This run uses the ASAP7 PDK with modified .lib files. The gates' delay, capacitance and power values were changed, so the results differ from those of the original ASAP7. The other PDK files (.lef, .gds, wire RC) are unchanged.

**config.mk**
```make
export PLATFORM = asap7
export DESIGN_NAME = fetch_stage
export DESIGN_NICKNAME = d
export VERILOG_FILES = /design/src/rtl/fetch_stage.sv
export SDC_FILE = /design/constraint.sdc
export NUM_CORES = 1
export LEC_CHECK = 0
export ABC_CLOCK_PERIOD_IN_PS = 550
export BC_NLDM_LIB_FILES = /design/modified/asap7sc7p5t_AO_RVT_FF_nldm_211120.lib /design/modified/asap7sc7p5t_INVBUF_RVT_FF_nldm_220122.lib /design/modified/asap7sc7p5t_OA_RVT_FF_nldm_211120.lib /design/modified/asap7sc7p5t_SIMPLE_RVT_FF_nldm_211120.lib /design/modified/asap7sc7p5t_SEQ_RVT_FF_nldm_220123.lib
export BUFFER_PORTS_ARGS = -buffer_cell BUFx2_ASAP7_75t_R
export CORE_ASPECT_RATIO = 1.75
export CORE_UTILIZATION = 60
export CORNER = BC
export DETAILED_ROUTE_END_ITERATION = 16
export PLACE_DENSITY = 0.92
export SKIP_CTS_REPAIR_TIMING = 1
export SLEW_MARGIN = 20
export SYNTH_ARGS = -nofsm -noshare
export SYNTH_HDL_FRONTEND = slang
export SYNTH_SLANG_ARGS = --single-unit
```
**constraint.sdc**
```tcl
# times in ps, capacitances in fF
create_clock -name clk -period 550 [get_ports clk]
set_input_delay 110 -clock clk [delete_from_list [all_inputs] [get_ports clk]]
set_output_delay 110 -clock clk [all_outputs]
set_load 5 [all_outputs]
```
**src/rtl/fetch_stage.sv**
```systemverilog
// fetch_stage
//   Instruction-fetch stage feeding the IF/ID pipeline register. Owns the PC,
//   issues instruction-memory requests under a req/ready handshake, buffers
//   returned {instruction, next-PC} pairs in a 2-entry queue and drives the
//   IF/ID Instruction_F / NPC_F / disable_IR / kill inputs.
//
// Ports
//   clk, reset         rising-edge clock, asynchronous active-high reset
//   stall              hazard unit hold: IF/ID frozen, queue head not consumed
//   redirect_valid/pc  one-cycle taken branch/jump from ID with its target
//   imem_req/addr      instruction-memory request and address
//   imem_ready/rdata   memory completion (may be same cycle) and data word
//   Instruction_F      queue-head instruction, 0 (NOP) when queue empty
//   NPC_F              queue-head PC+PC_STEP, 0 when queue empty
//   fetch_valid        queue non-empty
//   disable_IR_F       stall passthrough to IF/ID disable_IR
//   kill_F             IF/ID kill: queue empty or redirect this cycle
module fetch_stage #(
    parameter int                     PC_WIDTH = 32,
    parameter logic [PC_WIDTH-1:0]    RESET_PC = '0,
    parameter logic [PC_WIDTH-1:0]    PC_STEP  = {{(PC_WIDTH-1){1'b0}}, 1'b1}
) (
    input  logic                clk,
    input  logic                reset,
    input  logic                stall,
    input  logic                redirect_valid,
    input  logic [PC_WIDTH-1:0] redirect_pc,
    output logic                imem_req,
    output logic [PC_WIDTH-1:0] imem_addr,
    input  logic                imem_ready,
    input  logic [31:0]         imem_rdata,
    output logic [31:0]         Instruction_F,
    output logic [PC_WIDTH-1:0] NPC_F,
    output logic                fetch_valid,
    output logic                disable_IR_F,
    output logic                kill_F
);

    typedef enum logic {
        S_FETCH = 1'b0,
        S_DRAIN = 1'b1
    } state_t;

    state_t              state_q, state_d;
    logic [PC_WIDTH-1:0] pc_q, pc_d;
    logic [PC_WIDTH-1:0] drain_addr_q, drain_addr_d;
    logic [1:0]          count_q, count_d;
    logic                rd_ptr_q, rd_ptr_d;
    logic                wr_ptr_q, wr_ptr_d;

    logic [31:0]         q_instr_q [2];
    logic [31:0]         q_instr_d [2];
    logic [PC_WIDTH-1:0] q_npc_q   [2];
    logic [PC_WIDTH-1:0] q_npc_d   [2];

    logic                push;
    logic                pop;
    logic [PC_WIDTH-1:0] pc_plus;

    assign pc_plus = pc_q + PC_STEP;

    // In DRAIN the request to the abandoned address must be held until the
    // memory completes it; in FETCH a request is only made when there is room,
    // so the queue cannot fill underneath an outstanding request.
    assign imem_req  = !reset && ((state_q == S_DRAIN) || (count_q != 2'd2));
    assign imem_addr = (state_q == S_DRAIN) ? drain_addr_q : pc_q;

    assign fetch_valid   = (count_q != 2'd0);
    assign Instruction_F = fetch_valid ? q_instr_q[rd_ptr_q] : 32'd0;
    assign NPC_F         = fetch_valid ? q_npc_q[rd_ptr_q] : '0;
    assign disable_IR_F  = stall;
    assign kill_F        = !fetch_valid || redirect_valid;

    assign push = (state_q == S_FETCH) && imem_req && imem_ready && !redirect_valid;
    assign pop  = fetch_valid && !stall && !redirect_valid;

    always_comb begin
        state_d      = state_q;
        pc_d         = pc_q;
        drain_addr_d = drain_addr_q;
        count_d      = count_q;
        rd_ptr_d     = rd_ptr_q;
        wr_ptr_d     = wr_ptr_q;
        q_instr_d    = q_instr_q;
        q_npc_d      = q_npc_q;

        if (push) begin
            q_instr_d[wr_ptr_q] = imem_rdata;
            q_npc_d[wr_ptr_q]   = pc_plus;
            wr_ptr_d            = ~wr_ptr_q;
            pc_d                = pc_plus;
        end
        if (pop) begin
            rd_ptr_d = ~rd_ptr_q;
        end
        case ({push, pop})
            2'b10:   count_d = count_q + 2'd1;
            2'b01:   count_d = count_q - 2'd1;
            default: count_d = count_q;
        endcase

        // A redirect flushes regardless of stall. If a FETCH request is still
        // outstanding its response must be swallowed, so remember its address
        // and keep requesting it in DRAIN.
        if (redirect_valid) begin
            count_d  = 2'd0;
            rd_ptr_d = 1'b0;
            wr_ptr_d = 1'b0;
            pc_d     = redirect_pc;
            if ((state_q == S_FETCH) && imem_req && !imem_ready) begin
                drain_addr_d = imem_addr;
                state_d      = S_DRAIN;
            end
        end else if ((state_q == S_DRAIN) && imem_ready) begin
            state_d = S_FETCH;
        end
    end

    always_ff @(posedge clk or posedge reset) begin
        if (reset) begin
            state_q      <= S_FETCH;
            pc_q         <= RESET_PC;
            drain_addr_q <= '0;
            count_q      <= 2'd0;
            rd_ptr_q     <= 1'b0;
            wr_ptr_q     <= 1'b0;
        end else begin
            state_q      <= state_d;
            pc_q         <= pc_d;
            drain_addr_q <= drain_addr_d;
            count_q      <= count_d;
            rd_ptr_q     <= rd_ptr_d;
            wr_ptr_q     <= wr_ptr_d;
        end
    end

    // Queue storage carries no reset; entries are only visible while count>0.
    always_ff @(posedge clk) begin
        q_instr_q <= q_instr_d;
        q_npc_q   <= q_npc_d;
    end

endmodule

```
**asap7_excerpts/config.mk**
```make
# Some lines of asap7/config.mk
# The design's config.mk overrides what is set with ?=.
export DONT_USE_CELLS          = *x1p*_ASAP7* *xp*_ASAP7*
export DONT_USE_CELLS          += SDF* ICG*
export IO_PLACER_H             ?= M4
export IO_PLACER_V             ?= M5
export PLACE_DENSITY ?= 0.60
export MIN_ROUTING_LAYER       ?= M2
export MIN_CLK_ROUTING_LAYER   ?= M4
export MAX_ROUTING_LAYER       ?= M7
```
**asap7_excerpts/tech.lef**
```lef
# Some lines of asap7/lef/asap7_tech_1x_201209.lef
LAYER M1
  TYPE ROUTING ;
  DIRECTION VERTICAL ;
  PITCH 0.036 ;
  WIDTH 0.018 ;
END M1
LAYER M2
  TYPE ROUTING ;
  DIRECTION HORIZONTAL ;
  WIDTH 0.018 ;
  PITCH 0.045 0.036 ;
END M2
LAYER M3
  TYPE ROUTING ;
  DIRECTION VERTICAL ;
  PITCH 0.036 ;
  WIDTH 0.018 ;
END M3
LAYER M4
  TYPE ROUTING ;
  DIRECTION HORIZONTAL ;
  PITCH 0.048 ;
  WIDTH 0.024 ;
END M4
LAYER M5
  TYPE ROUTING ;
  DIRECTION VERTICAL ;
  PITCH 0.048 ;
  WIDTH 0.024 ;
END M5
LAYER M6
  TYPE ROUTING ;
  DIRECTION HORIZONTAL ;
  PITCH 0.064 ;
  WIDTH 0.032 ;
END M6
LAYER M7
  TYPE ROUTING ;
  DIRECTION VERTICAL ;
  PITCH 0.064 ;
  WIDTH 0.032 ;
  TYPE ROUTING ;
  DIRECTION VERTICAL ;
END M7
# Some lines of asap7/lef/asap7sc7p5t_28_R_1x_220121a.lef
SITE asap7sc7p5t
  CLASS CORE ;
  SIZE 0.054 BY 0.270 ;
END asap7sc7p5t
```
**asap7_excerpts/setRC.tcl**
```tcl
# Some lines of asap7/setRC.tcl
# Resistance in kohm and capacitance in fF, per um of wire. Final timing uses extracted values instead.
set_layer_rc -layer M2 -resistance 4.62311E-02 -capacitance 1.84542E-01
set_layer_rc -layer M3 -resistance 3.63251E-02 -capacitance 1.53955E-01
set_layer_rc -layer M4 -resistance 2.03083E-02 -capacitance 1.89434E-01
set_layer_rc -layer M5 -resistance 1.93005E-02 -capacitance 1.71593E-01
set_layer_rc -layer M6 -resistance 1.18619E-02 -capacitance 1.76146E-01
set_layer_rc -layer M7 -resistance 1.25311E-02 -capacitance 1.47030E-01
set_wire_rc -signal -resistance 3.23151E-02 -capacitance 1.73323E-01
set_wire_rc -clock -resistance 5.13971E-02 -capacitance 1.44549E-01
```
**asap7_excerpts/modified/cells.lib**
```liberty
/* modified .lib: these are not the original PDK's values */
/* Excerpt of the modified library that the flow read. It holds, for a selection of cell families,
   the type with the most total area after synthesis (run 1). It also covers part of the worst setup
   path after synthesis (run 1). Some of that path's arcs have their delay table, with only the
   index points near the path's slews and loads. Of an arc's conditions, only those that set its
   delay on the path are kept. Further tables are examples, with their first few index points only.
   All files have the units and conditions of the first. Other cells, attributes and tables are
   omitted. */
/* /design/modified/asap7sc7p5t_AO_RVT_FF_nldm_211120.lib (modified) */
library (asap7sc7p5t_AO_RVT_FF_nldm_211120) {
  delay_model : table_lookup;
  capacitive_load_unit (1,ff);
  leakage_power_unit : "1pW";
  time_unit : "1ps";
  voltage_unit : "1V";
  nom_voltage : 0.77;
  lu_table_template (delay_template_7x7_x1) {
    variable_1 : input_net_transition;
    variable_2 : total_output_net_capacitance;
  }
  power_lut_template (power_template_7x7_x1) {
    variable_1 : input_transition_time;
    variable_2 : total_output_net_capacitance;
  }
  cell (AO21x1_ASAP7_75t_R) {
    area : 0.08748;
    leakage_power () {
      value : 45.1083;
    }
    pin (Y) {
      direction : output;
      function : "(A1 * A2) + (B)";
      max_capacitance : 46.08;
      timing () {
        related_pin : "A1";
        timing_sense : positive_unate;
        timing_type : combinational;
        cell_fall (delay_template_7x7_x1) {
          index_1 ("10, 20");
          index_2 ("0.72, 1.44");
          values ( \
            "17.797, 20.2635", \
            "21.0473, 23.5339" \
          );
        }
      }
      internal_power () {
        related_pin : "B";
        when : "(!A1 * !A2)";
        rise_power (power_template_7x7_x1) {
          index_1 ("5, 10");
          index_2 ("0.72, 1.44");
          values ( \
            "0.194318, 0.20346", \
            "0.184988, 0.19251" \
          );
        }
      }
    }
    pin (A1) {
      direction : input;
      capacitance : 0.613808;
    }
    pin (A2) {
      direction : input;
      capacitance : 0.627831;
    }
    pin (B) {
      direction : input;
      capacitance : 0.628118;
    }
  }
}
/* /design/modified/asap7sc7p5t_INVBUF_RVT_FF_nldm_220122.lib (modified) */
library (asap7sc7p5t_INVBUF_RVT_FF_nldm_211120) {
  lu_table_template (delay_template_7x7_x1) {
    variable_1 : input_net_transition;
    variable_2 : total_output_net_capacitance;
  }
  cell (BUFx2_ASAP7_75t_R) {
    area : 0.0729;
    leakage_power () {
      value : 60.0152;
    }
    pin (Y) {
      direction : output;
      function : "A";
      max_capacitance : 92.16;
      timing () {
        related_pin : "A";
        timing_sense : positive_unate;
        timing_type : combinational;
        cell_fall (delay_template_7x7_x1) {
          index_1 ("5, 10, 20, 40");
          index_2 ("1.44, 2.88, 5.76, 11.52");
          values ( \
            "14.1988, 16.5418, 20.5863, 27.9448", \
            "15.935, 18.2798, 22.2932, 29.6495", \
            "19.2481, 21.6022, 25.6184, 32.93", \
            "24.2879, 26.7791, 30.9323, 38.3399" \
          );
        }
      }
    }
    pin (A) {
      direction : input;
      capacitance : 0.380848;
    }
  }
  cell (INVx1_ASAP7_75t_R) {
    area : 0.04374;
    leakage_power () {
      value : 24.7883;
    }
    pin (Y) {
      direction : output;
      function : "!A";
      max_capacitance : 46.08;
      timing () {
        related_pin : "A";
        timing_sense : negative_unate;
        timing_type : combinational;
        cell_fall (delay_template_7x7_x1) {
          index_1 ("5, 10, 20");
          index_2 ("23.04, 46.08");
          values ( \
            "34.8873, 67.864", \
            "35.8462, 68.7995", \
            "37.8422, 70.7928" \
          );
        }
      }
    }
    pin (A) {
      direction : input;
      capacitance : 0.622182;
    }
  }
}
/* /design/modified/asap7sc7p5t_OA_RVT_FF_nldm_211120.lib (modified) */
library (asap7sc7p5t_OA_RVT_FF_nldm_211120) {
  lu_table_template (delay_template_7x7_x1) {
    variable_1 : input_net_transition;
    variable_2 : total_output_net_capacitance;
  }
  cell (OA211x2_ASAP7_75t_R) {
    area : 0.11664;
    leakage_power () {
      value : 43.948;
    }
    pin (Y) {
      direction : output;
      function : "(A1 * B * C) + (A2 * B * C)";
      max_capacitance : 92.16;
      timing () {
        related_pin : "B";
        timing_sense : positive_unate;
        timing_type : combinational;
        when : "(A1 * A2 * C)";
        cell_fall (delay_template_7x7_x1) {
          index_1 ("80, 160, 320");
          index_2 ("1.44, 2.88");
          values ( \
            "37.486, 39.8477", \
            "50.2651, 52.8958", \
            "69.376, 72.3373" \
          );
        }
      }
    }
    pin (A1) {
      direction : input;
      capacitance : 0.476226;
    }
    pin (A2) {
      direction : input;
      capacitance : 0.501969;
    }
    pin (B) {
      direction : input;
      capacitance : 0.384575;
    }
    pin (C) {
      direction : input;
      capacitance : 0.39359;
    }
  }
}
/* /design/modified/asap7sc7p5t_SIMPLE_RVT_FF_nldm_211120.lib (modified) */
library (asap7sc7p5t_SIMPLE_RVT_FF_nldm_250407) {
  lu_table_template (delay_template_7x7) {
    variable_1 : input_net_transition;
    variable_2 : total_output_net_capacitance;
  }
  power_lut_template (power_template_7x7) {
    variable_1 : input_transition_time;
    variable_2 : total_output_net_capacitance;
  }
  cell (AND2x2_ASAP7_75t_R) {
    area : 0.08748;
    pin (Y) {
      direction : output;
      function : "(A * B)";
      max_capacitance : 92.16;
      timing () {
        related_pin : "B";
        timing_sense : positive_unate;
        timing_type : combinational;
        cell_fall (delay_template_7x7) {
          index_1 ("10, 20");
          index_2 ("1.44, 2.88");
          values ( \
            "11.6786, 13.3612", \
            "14.0772, 15.7483" \
          );
        }
      }
    }
    pin (A) {
      direction : input;
      capacitance : 0.571182;
    }
    pin (B) {
      direction : input;
      capacitance : 0.582781;
    }
  }
  cell (AND3x1_ASAP7_75t_R) {
    area : 0.08748;
    cell_leakage_power : 36.1101;
    leakage_power () {
      value : 36.1101;
    }
    pin (Y) {
      direction : output;
      function : "(A * B * C)";
      max_capacitance : 46.08;
      timing () {
        related_pin : "C";
        timing_sense : positive_unate;
        timing_type : combinational;
        cell_fall (delay_template_7x7) {
          index_1 ("10, 20");
          index_2 ("1.44, 2.88, 5.76");
          values ( \
            "11.2903, 13.9438, 19.0205", \
            "13.4684, 16.1456, 21.2248" \
          );
        }
      }
    }
    pin (A) {
      direction : input;
      capacitance : 0.659855;
    }
    pin (B) {
      direction : input;
      capacitance : 0.618571;
    }
    pin (C) {
      direction : input;
      capacitance : 0.651871;
    }
  }
  cell (NAND2x1_ASAP7_75t_R) {
    area : 0.08748;
    cell_leakage_power : 60.6089;
    leakage_power () {
      value : 60.6089;
    }
    pin (Y) {
      direction : output;
      function : "(!A) + (!B)";
      max_capacitance : 46.08;
      timing () {
        related_pin : "A";
        timing_sense : negative_unate;
        timing_type : combinational;
        cell_rise (delay_template_7x7) {
          index_1 ("5, 10");
          index_2 ("0.72, 1.44, 2.88");
          values ( \
            "7.44474, 9.36691, 13.1033", \
            "9.01822, 10.9519, 14.7137" \
          );
        }
      }
      internal_power () {
        related_pin : "B";
        rise_power (power_template_7x7) {
          index_1 ("5, 10");
          index_2 ("0.72, 1.44");
          values ( \
            "0.347049, 0.379437", \
            "0.316529, 0.344629" \
          );
        }
      }
    }
    pin (A) {
      direction : input;
      capacitance : 1.03582;
    }
    pin (B) {
      direction : input;
      capacitance : 1.03733;
    }
  }
  cell (NOR2x1_ASAP7_75t_R) {
    area : 0.08748;
    cell_leakage_power : 17.8904;
    leakage_power () {
      value : 17.8904;
    }
    pin (Y) {
      direction : output;
      function : "(!A * !B)";
      max_capacitance : 46.08;
      timing () {
        related_pin : "A";
        timing_sense : negative_unate;
        timing_type : combinational;
        cell_rise (delay_template_7x7) {
          index_1 ("5, 10, 20");
          index_2 ("0.72, 1.44, 2.88");
          values ( \
            "5.07968, 6.49394, 9.26006", \
            "5.9921, 7.4515, 10.2315", \
            "7.16759, 8.9076, 11.9966" \
          );
        }
      }
    }
    pin (A) {
      direction : input;
      capacitance : 0.99139;
    }
    pin (B) {
      direction : input;
      capacitance : 1.00481;
    }
  }
  cell (OR3x1_ASAP7_75t_R) {
    area : 0.08748;
    cell_leakage_power : 42.2279;
    leakage_power () {
      value : 42.2279;
    }
    pin (Y) {
      direction : output;
      function : "(A) + (B) + (C)";
      max_capacitance : 46.08;
      timing () {
        related_pin : "A";
        timing_sense : positive_unate;
        timing_type : combinational;
        cell_rise (delay_template_7x7) {
          index_1 ("5, 10, 20");
          index_2 ("0.72, 1.44, 2.88");
          values ( \
            "10.8842, 13.152, 17.4027", \
            "12.4175, 14.6882, 18.947", \
            "14.5118, 16.8152, 21.1324" \
          );
        }
      }
    }
    pin (A) {
      direction : input;
      capacitance : 0.509882;
    }
    pin (B) {
      direction : input;
      capacitance : 0.478286;
    }
    pin (C) {
      direction : input;
      capacitance : 0.504089;
    }
  }
  cell (TIEHIx1_ASAP7_75t_R) {
    area : 0.04374;
    cell_leakage_power : 0.544853;
    leakage_power () {
      value : 0.544853;
    }
    pin (H) {
      direction : output;
      function : "1";
    }
  }
  cell (XNOR2x2_ASAP7_75t_R) {
    area : 0.16038;
    cell_leakage_power : 114.23;
    leakage_power () {
      value : 114.23;
    }
    pin (Y) {
      direction : output;
      function : "(A * B) + (!A * !B)";
      max_capacitance : 92.16;
      timing () {
        related_pin : "A";
        timing_sense : non_unate;
        timing_type : combinational;
        cell_rise (delay_template_7x7) {
          index_1 ("5, 10");
          index_2 ("1.44, 2.88, 5.76");
          values ( \
            "13.8927, 15.4118, 18.1392", \
            "14.6668, 16.1895, 18.9142" \
          );
        }
      }
    }
    pin (A) {
      direction : input;
      capacitance : 0.952371;
    }
    pin (B) {
      direction : input;
      capacitance : 0.892619;
    }
  }
}
/* /design/modified/asap7sc7p5t_SEQ_RVT_FF_nldm_220123.lib (modified) */
library (asap7sc7p5t_SEQ_RVT_FF_nldm_220123) {
  lu_table_template (delay_template_7x7) {
    variable_1 : input_net_transition;
    variable_2 : total_output_net_capacitance;
  }
  power_lut_template (passive_power_template_7x1) {
    variable_1 : input_transition_time;
  }
  cell (DFFHQNx1_ASAP7_75t_R) {
    area : 0.2916;
    leakage_power () {
      value : 69.3211;
    }
    pin (QN) {
      direction : output;
      function : "IQN";
      max_capacitance : 46.08;
      timing () {
        related_pin : "CLK";
        timing_sense : non_unate;
        timing_type : rising_edge;
        cell_rise (delay_template_7x7) {
          index_1 ("5, 10, 20");
          index_2 ("0.72, 1.44");
          values ( \
            "30.717, 33.7484", \
            "32.1483, 35.1436", \
            "34.4814, 37.5147" \
          );
        }
      }
    }
    pin (CLK) {
      direction : input;
      capacitance : 0.464589;
      internal_power () {
        when : "(!D * !QN)";
        fall_power (passive_power_template_7x1) {
          index_1 ("5, 10, 20");
          values ( \
            "1.27739, 1.26708, 1.2579" \
          );
        }
      }
    }
    pin (D) {
      direction : input;
      capacitance : 0.553001;
    }
    ff (IQN,IQNN) {
      clocked_on : "CLK";
      next_state : "!D";
    }
  }
}
```
(results with the modified .lib)
# After elaboration in Yosys (flattened, before gate mapping)
# Cells that the tools add are included.
word_totals:
  regBits: 197
  input_bits: 69
  out_inout_bits: 100
  wordCells: 72
op_classes:
  addsub: 3
  magnitude_cmp: 3
  eq_ne: 4
  mux: 24
  bitwise: 5
  n_reduce_logical: 23
op_table:
  columns: ["cell", "count"]
  rows:
  - ["32-bit 2-to-1 mux", 12]
  - ["64-bit bitwise mux", 2]
  - ["32-bit by 1-bit adder with 32-bit output, second input constant", 1]
  - ["32-bit demux with 1-bit select", 1]
  - ["1-bit logical AND", 9]
  - ["2-bit nonzero test", 4]
  - ["1-bit 2-to-1 mux", 7]
  - ["1-bit logical NOT", 5]
  - ["2-bit greater-or-equal comparator, second input constant", 2]
  - ["1-bit NOT with 2-bit output", 2]
  - ["2-bit case mux with 2 select lines", 1]
  - ["2-bit AND reduction", 2]
  - ["1-bit NOT", 3]
  - ["3-bit nonzero test", 1]
  - ["2-bit by 1-bit adder with 2-bit output, second input constant", 1]
  - ["2-bit by 1-bit equality test with 1-bit output, second input constant", 1]
  - ["2-bit equality test, second input constant", 1]
  - ["1-bit logical OR", 2]
  - ["2-bit by 1-bit less-than comparator with 1-bit output, second input constant", 1]
  - ["2-bit 2-to-1 mux", 1]
  - ["2-bit by 1-bit inequality test with 1-bit output, second input constant", 1]
  - ["2-bit inequality test, second input constant", 1]
  - ["2-bit by 1-bit subtractor with 2-bit output, second input constant", 1]

# Depth between registers and ports, before layout
# Gate-level depths: netlist (run 1).
logic_depth:
  depth_word: 9
  ltp_mapped: 9
  mapped_depth_nobuf: 6

# Worst setup path before layout (run 1)
# Ideal clock, no wire load.
synth_timing:
  kind: "input to register"
  start: "in reset"
  end: "reg q_npc_q[63] (netlist name)"
  arrival_ps: 349.3
  required_ps: 542.3
  setup_slack_ps: 193.1
  stages: 8
  path_buffers: 3
  path_cell_list: "INVx1 OA211x2 AND3x1 AND2x2 BUFx2 BUFx2 BUFx2 AO21x1"
synth_via:
  elab_chain_cells: 5
synth_lines:
  columns: ["item", "line", "rtl"]
  rows:
  - ["start: declaration", "24", "input logic reset,"]
  - ["1-bit logical NOT (no source line)", null, null]
  - ["1-bit logical AND", "65", "assign imem_req = !reset && ((state_q == S_DRAIN) || (count_q != 2'd2));"]
  - ["1-bit logical AND (3 in series)", "74", "assign push = (state_q == S_FETCH) && imem_req && imem_ready && !redirect_valid;"]
  - ["end signal: assignment", "140", "q_npc_q <= q_npc_d;"]
  - ["end: declaration", "53", "logic [PC_WIDTH-1:0] q_npc_q [2];"]
# No other way between the ends.
# A chain may end at the register's enable or synchronous reset.

# Final worst setup path (run 1)
layout_timing:
  start: "in redirect_valid"
  end: "reg q_npc_q[7] (netlist name)"
layout_via:
  elab_chain_cells: 2
layout_lines:
  columns: ["item", "line", "rtl"]
  rows:
  - ["start: declaration", "26", "input logic redirect_valid,"]
  - ["1-bit logical NOT", "74", null]
  - ["1-bit logical AND", "74", null]
# No other way between the ends.

# The excerpt's cells in the synthesized netlist (run 1)
synth_cells_by_type:
  columns: ["cell_type", "count", "area_um2"]
  rows:
  - ["DFFHQNx1", 128, 37.325]
  - ["AO21x1", 203, 17.758]
  - ["NAND2x1", 102, 8.923]
  - ["NOR2x1", 102, 8.923]
  - ["OA211x2", 65, 7.582]
  - ["BUFx2", 90, 6.561]
  - ["INVx1", 111, 4.855]
  - ["XNOR2x2", 28, 4.491]
  - ["AND3x1", 51, 4.461]
  - ["AND2x2", 37, 3.237]
  - ["OR3x1", 14, 1.225]
  - ["TIEHIx1", 1, 0.044]
  - ["types not in the excerpt (17)", 174, 38.083]
  - ["total", 1106, 143.467]

# Worst setup path after synthesis (run 1), arc by arc
# Ideal clock, no wire load.
synth_launch:
  kind: "input to register"
  port_arrival_ps: 110.0
synth_arcs:
  columns: ["cell_type", "pins", "edges", "input_transition_ps", "load_fF", "cell_delay_ps", "out_arrival_ps"]
  rows:
  - ["INVx1", "A to Y", "rise to fall", 0.0, 50.09, 72.7, 182.7]
  - ["OA211x2", "B to Y", "fall to fall", 151.9, 2.51, 50.9, 233.6]
  - ["AND3x1", "C to Y", "fall to fall", 14.1, 3.73, 16.3, 249.9]
  - ["AND2x2", "B to Y", "fall to fall", 15.3, 0.38, 11.7, 261.6]
  - ["BUFx2", "A to Y", "fall to fall", 4.0, 3.05, 16.4, 278.0]
  - ["BUFx2", "A to Y", "fall to fall", 11.5, 6.92, 24.3, 302.3]
  - ["BUFx2", "A to Y", "fall to fall", 21.3, 6.25, 26.6, 328.9]
  - ["AO21x1", "A1 to Y", "fall to fall", 19.8, 0.55, 20.4, 349.3]
synth_capture:
  arrival_ps: 349.3
  required_ps: 542.3
  setup_slack_ps: 193.1

(results with the modified .lib)
==> flow_summary.ini, run 1 <==
[die]
dieArea_sq_um = 307
core-area_sq_um = 235
die_h_um = 22.5
initial_core_util_pct = 61.0
ios = 169
die_x_um = 13.7
core.rowCount = 75

[setup_path]
critical_path_class = primary input to register
cp_data_arrival_time_ps = 474
cp_max_fo = 96
cp-end-kind = register
reg2reg_slack_ps = 185
worstSetupStartpointType = primary input
required_ps = 601

[detailed_routing]
m2Wirelength_um = 999
final_antenna_net_count = 0
vias_per_cell = 7.19
dr.first_iter.drc_count = 308
wl_m3_um = 1470
wl_m4_um = 294
wire_per_inst_um = 1.98
dr.pass1.iters = 4
drc = 0
vias = 10400
wirelength_um = 2850

[power_and_ir_drop]
p_total_mw = 2.65
seq_power_share_pct = 52.2
comb_power_share_pct = 27.1
clkPwrFrac_pct = 20.7
netSwitchingFraction_pct = 20.6
power_switching_mw = 0.547
pwr_density_cell_mw_per_mm2 = 16300
p_int_mw = 2.11
vdd_ir_drop_max_mv = 4.72
leakage_nw = 52.6

[logic_synthesis]
yosysWarnings = 1
synthesis.area_sq_um = 143
avgSynthCellArea_sq_um = 0.130
synth_cell_types = 29
yosys.area.top_type = DFFHQNx1
postSynth.asyncResetShare_pct = 35.0
yosysSeqAreaShare_pct = 44.2
synthTopCellsByArea = DFFHQNx1 (26%), DFFASRHQNx1 (18%), AO21x1 (12%), NAND2x1 (6.2%), NOR2x1 (6.2%)
synthCells = 1106
ys_seq_elements = 197
synth_ff_type = DFFHQNx1
synth_top_area_share_pct = 26.0

[timing]
hold_viol_final = 0
clock_skew_ps = 5.39
rsz0062_at_grt = false
final.period_utilization_pct = 77.0
fin_setup_tns_ps = 0
finalSetupViolations = 0
timing.fmax_mhz = 2360
layout_min_cycle_time_ps = 424
maxSlewViolCount = 0
worst_pin_slew_ps = 207
slew_headroom_pct = 35.2
setup_ws_ps = 126

[run_status]
outcome = complete, no violations

[place]
placedCellCount = 1408
io_buffers = 168
gp_congestion = 0.542
dp.final_hpwl_um = 1950
dp_slack_ps = 146

[final_layout]
nNetsFinal = 1348
drive_gt1_share_pct = 30.1
final_cells = 1442
antennaDiodeCount = 0
area_growth_pct = 13.8

[clock_tree]
clock_path_buffers = 2
cts_buffers = 17
clkLatencyLatePin_ps = 62
cts_tree = built
cts_sinks = 197
root_buffer = BUFx4
htreeDepth = 4
path_clk_slew_ps = 13

[global_route]
grt_pass1_wl_um = 4550
grt-ovfl-total = 0
grt_usage_pct = 11.2
grt_start_max_net_pins = 129
first_global_vias = 9464

[min_path]
hp-class = register to register

[run]
drv_cap = 0
[cells by family after synthesis]
family                 Yosys count  synth area share (%)
AO/OA/AOI/OAI                  344                  23.7
AND/OR/NAND/NOR                331                  20.5
buffers and inverters          203                  8.16
flip-flops                     197                  44.2
XOR/XNOR                        30                  3.36
other                            1                0.0305
[final cells by class]
| class | instances | area, sq um |
|---|---|---|
| Sequential cell | 197 | 63.5 |
| Tap cell | 150 | 4.37 |
| Fill cell | 1245 | 71.9 |
| Clock inverter | 11 | 1.09 |
| Inverter | 111 | 4.86 |
| Timing Repair Buffer | 178 | 13.8 |
| Clock buffer | 21 | 4.27 |
| Multi-Input combinational cell | 705 | 68.3 |
| Tie cell | 69 | 3.02 |
[path summary, 6_finish.rpt]
| path | startpoint | to | cells after the start |
|---|---|---|---|
| worst max-delay path | redirect_valid | q_npc_q[7] | 7 |
| worst min-delay path | q_npc_q[33] | q_npc_q[33] | 1 |
| worst max register to register | count_q[0] | q_npc_q[7] | 7 |
| worst min register to register | q_npc_q[33] | q_npc_q[33] | 1 |
| max in group asynchronous | reset | pc_q[24] | 3 |
| min in group asynchronous | reset | pc_q[15] | 3 |
[flip-flops by register name (all words and copies together), names as in the netlist]
register,count
rd_ptr_q,1
q_npc_q,64
wr_ptr_q,1
pc_q,32
q_instr_q,64
state_q,1
count_q,2
drain_addr_q,32
[worst max-delay path, stage by stage]
cell	delay, ps
BUFx2	38
INVx1	36
AND3x1	16
BUFx6f	22
NAND2x2	127
AND2x2	24
AO21x1	12
[synth_stat cells, types with 8 or more instances]
master / count
INVx1: 111
NAND2x1: 102
AO221x1: 9
DFFHQNx1: 128
BUFx2: 90
AO21x1: 203
OR3x1: 14
AO32x1: 22
OR2x2: 10
AND3x1: 51
OA211x2: 65
DFFASRHQNx1: 69
NOR2x1: 102
OR4x1: 8
XNOR2x2: 28
OA21x2: 37
AND2x2: 37
[per-layer routing]
metal | track usage, % | up-vias | part of all wire (%)
M7 | 0 | - | 0
M6 | 0 | 0 | 0
M5 | 3.02 | 0 | 3.2
M4 | 3.34 | 95 | 10
M3 | 24.0 | 700 | 51
M2 | 24.2 | 5608 | 35
M1 | - | 3966 | -
[per-stage QoR]
step | util (%) | area, sq um | hold WS, ps
floorplan | - | 146 | 33.5
global placement | 66.9 | 157 | 34.4
detailed placement | 66.9 | 157 | 34.7
CTS | 69.1 | 163 | 35.1
global route | 69.4 | 163 | 36.4
finish | 69.4 | 163 | 35.1
[power groups by stage]
| stage | clock network [mW] | registers [mW] | logic, mW |
|---|---|---|---|
| 4_1_cts | 0.551 | 1.39 | 0.715 |
| 5_1_grt | 0.567 | 1.39 | 0.744 |
| 3_3_place_gp | 0 | 1.41 | 0.705 |
| 3_5_place_dp | 0 | 1.41 | 0.712 |
| 2_1_floorplan | 0 | 1.40 | 0.616 |
| 6_report | 0.550 | 1.39 | 0.719 |
[cells in the final DEF, fill, tap and decap left out, types with 9 or more instances in the layout]
cell type      n
DFFHQNx1     128
BUFx2        168
AO32x1        22
AND3x1        51
NOR2x1       102
BUFx10        16
INVx1        111
AO221x1        9
XNOR2x2       28
TIEHIx1       69
AND2x2        37
NAND2x1      101
OA211x2       65
DFFASRHQNx1   69
OA21x2        37
OR3x1         14
OR2x2         10
AO21x1       203
Power figures use the tool's default switching activity.
==> run 2: changes to the inputs <==
Settings changed: ABC_CLOCK_PERIOD_IN_PS 550 to 380, CORE_UTILIZATION 60 to 52, PLACE_DENSITY 0.92 to 0.85.
Clock period 550 ps to 380 ps, I/O delays scaled along.
(results with the modified .lib)
==> run 2 against run 1 <==
Compared with the run above:
- core utilization decreased by 8.8 points
- highest routed layer unchanged
- power increased by 53%
- critical endpoint is now NPC_F[22]
- clock-buffer cell count decreased by 3
- largest power group unchanged
- critical path type is now register to output pin
==> flow_summary.ini, run 2 (synthesis gave the netlist of run 1 again) <==
[run_status]
outcome = complete, no violations

[die]
dieArea_sq_um = 349
initial_core_util_pct = 52.4
core-area_sq_um = 274
ios = 169
die_x_um = 14.6
core.rowCount = 81
die_h_um = 24.0

[clock_tree]
cts_tree = built
clock_path_buffers = 2
root_buffer = BUFx8
cts_sinks = 197
htreeDepth = 4
cts_buffers = 17
path_clk_slew_ps = 11
clkLatencyLatePin_ps = 58

[setup_path]
slowest_stage = NAND2x1
r2r_start = pc_q[0]
max_stage_delay_ps = 59
worstSetupStartpointType = register
cp_data_arrival_time_ps = 253
required_ps = 304
crit_chain = NAND2x1, BUFx6f, OA211x2, BUFx2
critical_path_class = register to output pin
reg2reg_slack_ps = 94
cp-end-kind = output pin
reg2reg_depth = 6
cp_max_fo = 40
r2r-end = pc_q[30]
critPathLaunch = count_q[1]

[detailed_routing]
final_antenna_net_count = 0
vias_per_cell = 7.08
wirelength_um = 2970
dr.first_iter.drc_count = 353
vias = 10400
drc = 0
dr.pass1.iters = 4
wire_per_inst_um = 2.03

[power_and_ir_drop]
pwr_density_cell_mw_per_mm2 = 24400
vdd_ir_drop_max_mv = 9.12
leakage_nw = 54.6

[timing]
hold_viol_final = 0
fin_setup_tns_ps = 0
maxSlewViolCount = 0
clock_skew_ps = 6.07
slew_headroom_pct = 50.1
final.period_utilization_pct = 86.4
worst_pin_slew_ps = 160
rsz0062_at_grt = false
timing.fmax_mhz = 3040
finalSetupViolations = 0
layout_min_cycle_time_ps = 329

[min_path]
min_to = state_q
holdCritStartpoint = imem_ready
hp-class = primary input to register
whs_path_depth = 2

[place]
dpl_cell_area_sq_um = 159
io_buffers = 168
dp.final_hpwl_um = 2070
gp_congestion = 0.548
placedCellCount = 1432

[global_route]
grt-ovfl-total = 0
grt_pass1_wl_um = 4700
grt_start_max_net_pins = 71
first_global_vias = 9658
grt_usage_pct = 10.3

[final_layout]
fillers = 1351
area_growth_pct = 15.8
nNetsFinal = 1358
final_cells = 1464
antennaDiodeCount = 0
most-common-layout-cells = AO21x1 (203), BUFx2 (168), DFFHQNx1 (128)
post-route-cell-area_sq_um = 166
biggestRegsByFlops = q_instr_q: 64 flops, q_npc_q: 64 flops
layout_commonest_cell = AO21x1
drive_gt1_share_pct = 30.7

[run]
drv_cap = 0
## run 2: stage by stage
step / hold WS, ps / utilization (%) / setup WS [ps] / total power, mW
after CTS: 27.1 / 60.6 / 50.8 / 4.06
after floorplan: 33.5 / - / 57.1 / 2.92
final: 31.2 / 60.6 / 51.5 / 4.05
after global routing: 27.0 / 60.6 / 41.4 / 4.12
after global placement: 34.5 / 58.0 / 96.8 / 3.06
after detailed placement: 36.2 / 58.0 / 93.9 / 3.08
## run 2: how the worst max path moves through the flow
| stage | to | cells after the start |
|---|---|---|
| 2_1_floorplan | q_npc_q[63] | 8 |
| 3_3_place_gp | q_npc_q[26] | 8 |
| 3_5_place_dp | q_npc_q[25] | 8 |
| 4_1_cts | NPC_F[30] | 4 |
| 5_1_grt | NPC_F[31] | 4 |
| 6_report | NPC_F[22] | 4 |
## run 2: worst max-delay path, delay by kind of cell, from the launching register on
kind / cells / cell delay [ps]
and+or+nand+nor: 1 / 59
DFF: 1 / 56
buffers and inverters: 2 / 58
AOI/OAI and AO/OA: 1 / 20
## run 2: power breakdown
group | switching (mW) | internal [mW] | leakage (nW)
registers | 0.143 | 1.87 | 13.0
clock network | 0.297 | 0.706 | 4.56
logic | 0.385 | 0.652 | 37.0
## run 2: area by class of cell
type                       count  area (sq um)  share of cell area [%]
clock buffer                  18          5.54                    3.33
sequential                   197          63.5                    38.2
clock inverter                14          1.65                   0.992
tap                          162          4.72                    2.84
multi-input combinational    705          68.3                    41.1
inverter                     111          4.86                    2.92
tie                           69          3.02                    1.82
timing repair buffer         188          14.6                    8.77
## run 2: layer usage
layer | up-vias | wire [um] | global-route usage, %
M1 | 3987 | - | -
M2 | 5588 | 1010 | 22.4
M3 | 700 | 1520 | 21.8
M4 | 87 | 350 | 3.38
M5 | 0 | 80 | 2.53
M6 | 0 | 0 | 0
M7 | - | 0 | 0
==> run 3: changes to the inputs <==
Settings changed: ABC_AREA set to 1, ABC_CLOCK_PERIOD_IN_PS 380 to 430, CAP_MARGIN set to 40, CORE_UTILIZATION 52 to 60, PLACE_DENSITY 0.85 to 0.91.
Clock period 380 ps to 430 ps, I/O delays scaled along.
(results with the modified .lib)
==> run 3 against run 2 <==
Compared with the run above:
- worst setup slack lost 7.4 ps
- register-to-register slack improved by 70 ps
- cell area increased by 1.2%
- largest power group unchanged
- synthesized cell count grew 6.1%
- clock power is 34% lower
- non-clock buffer count shrank 5
- via count up 0.67%
- first-iteration DRC count down 47%
==> flow_summary.ini, run 3 <==
[logic_synthesis]
ys_seq_elements = 197
yosysSeqAreaShare_pct = 42.3
synth_ff_type = DFFHQNx1
synth_common_cells = AO21x1 (273), INVx1 (160), DFFHQNx1 (128), NOR2x1 (126), OAI21x1 (78)
yosys.area.top_type = DFFHQNx1
synth_top_area_share_pct = 24.9
synthCells = 1173
yosysWarnings = 1
postSynth.asyncResetShare_pct = 35.0
synth_cell_types = 28
synthTopCellsByArea = DFFHQNx1 (25%), DFFASRHQNx1 (17%), AO21x1 (16%), NOR2x1 (7.4%), OAI21x1 (6.1%)
avgSynthCellArea_sq_um = 0.128
synthesis.area_sq_um = 150
synth_most_common_cell = AO21x1

[die]
core-area_sq_um = 247
initial_core_util_pct = 60.7
die_h_um = 22.9
die_x_um = 13.9
dieArea_sq_um = 320
ios = 169
core.rowCount = 77

[run_status]
outcome = complete, no violations

[setup_path]
cp_top_family = buffers and inverters
reg2reg_depth = 6
path_depth = 7
worstSetupStartpointType = register
slowest_stage = DFFASRHQNx1
crit_chain = INVx1, NOR2x1, BUFx6f, AO21x1, AO21x1, INVx1, BUFx2
max_stage_delay_ps = 51
required_ps = 344
cp-end-kind = output pin
path_buf_inv = 4
critical_path_class = register to output pin
cp_max_fo = 45
cp_data_arrival_time_ps = 300

[timing]
fin_setup_tns_ps = 0
finalSetupViolations = 0
maxSlewViolCount = 0
clock_skew_ps = 5.93
layout_min_cycle_time_ps = 386
worst_pin_slew_ps = 145
rsz0062_at_grt = false
final.period_utilization_pct = 89.8
timing.fmax_mhz = 2590
hold_viol_final = 0
slew_headroom_pct = 54.7

[clock_tree]
htreeDepth = 4
path_clk_slew_ps = 14
cts_sinks = 197
clkLatencyLatePin_ps = 61
cts_tree = built
cts_buffers = 17
root_buffer = BUFx4
clock_path_buffers = 2

[detailed_routing]
wirelength_um = 2880
dr.first_iter.drc_count = 186
dr.pass1.iters = 4
final_antenna_net_count = 0
vias_per_cell = 6.91
wire_per_inst_um = 1.91
vias = 10400
drc = 0

[global_route]
grt_start_max_net_pins = 66
grt-ovfl-total = 0
grt_usage_pct = 11.1
grt_pass1_wl_um = 4670
first_global_vias = 9706

[final_layout]
fillers = 1235
drive_gt1_share_pct = 23.6
most-common-layout-cells = AO21x1 (273), BUFx2 (168), INVx1 (160)
final_cells = 1510
biggestRegsByFlops = q_instr_q: 64 flops, q_npc_q: 64 flops
fin_util_pct = 68.1
antennaDiodeCount = 0
area_growth_pct = 12.2
nNetsFinal = 1412
layout_commonest_cell = AO21x1

[place]
io_buffers = 168
placedCellCount = 1477
gp_congestion = 0.553
dp.final_hpwl_um = 2090

[power_and_ir_drop]
vdd_ir_drop_max_mv = 6.20
pwr_density_cell_mw_per_mm2 = 27900
leakage_nw = 48.0

[min_path]
hp-class = register to register
whs_path_depth = 1

[run]
drv_cap = 0
==> run 3: changes by cell type after synthesis, sizes merged, moves of 16 or more <==
| cell | delta |
|---|---|
| NAND2 | -36 |
| NOR2 | +27 |
| AOI21 | +16 |
| AND3 | -36 |
| OA211 | -65 |
| OAI21 | +75 |
| XNOR2 | -27 |
| OAI22 | +26 |
| INV | +52 |
| XOR2 | +24 |
| AO21 | +70 |
| AO32 | -22 |
==> run 3: where the power goes <==
group | internal, mW | switching, mW
clock | 0.416 | 0.243
combinational | 1.10 | 0.714
sequential | 2.02 | 0.207
total | 3.53 | 1.16
==> run 3: layout make-up <==
| cell class | instances | area, sq um | area share [%] |
|---|---|---|---|
| Timing Repair Buffer | 183 | 14.6 | 8.68 |
| Sequential cell | 197 | 63.5 | 37.7 |
| Inverter | 163 | 7.20 | 4.28 |
| Clock buffer | 18 | 3.69 | 2.19 |
| Tap cell | 154 | 4.49 | 2.67 |
| Clock inverter | 14 | 1.47 | 0.875 |
| Multi-Input combinational cell | 712 | 70.3 | 41.8 |
| Tie cell | 69 | 3.02 | 1.79 |
==> run 3: final timing paths <==
check                             from           endpoint  slack (ps)
max                         count_q[0]  Instruction_F[10]          44
min                        q_npc_q[39]        q_npc_q[39]          34
max reg2reg                    state_q        q_npc_q[40]         164
min reg2reg                q_npc_q[39]        q_npc_q[39]          34
max in group asynchronous        reset           pc_q[21]         310
min in group asynchronous        reset    drain_addr_q[0]          51
==> run 3: logic make-up (layout without fill, tap and decap cells) <==
kind of cell | after synthesis | in the layout | share of synthesized area, %
xor gates and xnor gates | 27 | 27 | 2.89
buffers and inverters | 263 | 378 | 10.7
AOI/OAI and AO/OA | 435 | 435 | 28.7
DFF | 197 | 197 | 42.3
and+or+nand+nor | 250 | 250 | 15.3
other | 1 | 69 | 0.0292
==> run 3: metrics by stage <==
stage	setup slack, ps	area [sq um]	hold WS, ps	power (mW)
after floorplan	140	153	32.5	3.77
after global placement	133	162	33.3	4.03
after detailed placement	137	163	33.7	4.06
after CTS	70.0	168	33.9	4.69
after global routing	53.9	168	34.7	4.79
final	44.1	168	33.8	4.70
==> run 3: routing by layer <==
layer | track usage [%] | up-vias | wire length [um]
M7 | 0 | - | 0
M2 | 23.7 | 5605 | 968
M6 | 0 | 0 | 0
M3 | 24.0 | 703 | 1530
M4 | 2.93 | 90 | 291
M5 | 3.35 | 0 | 89
M1 | - | 4033 | -
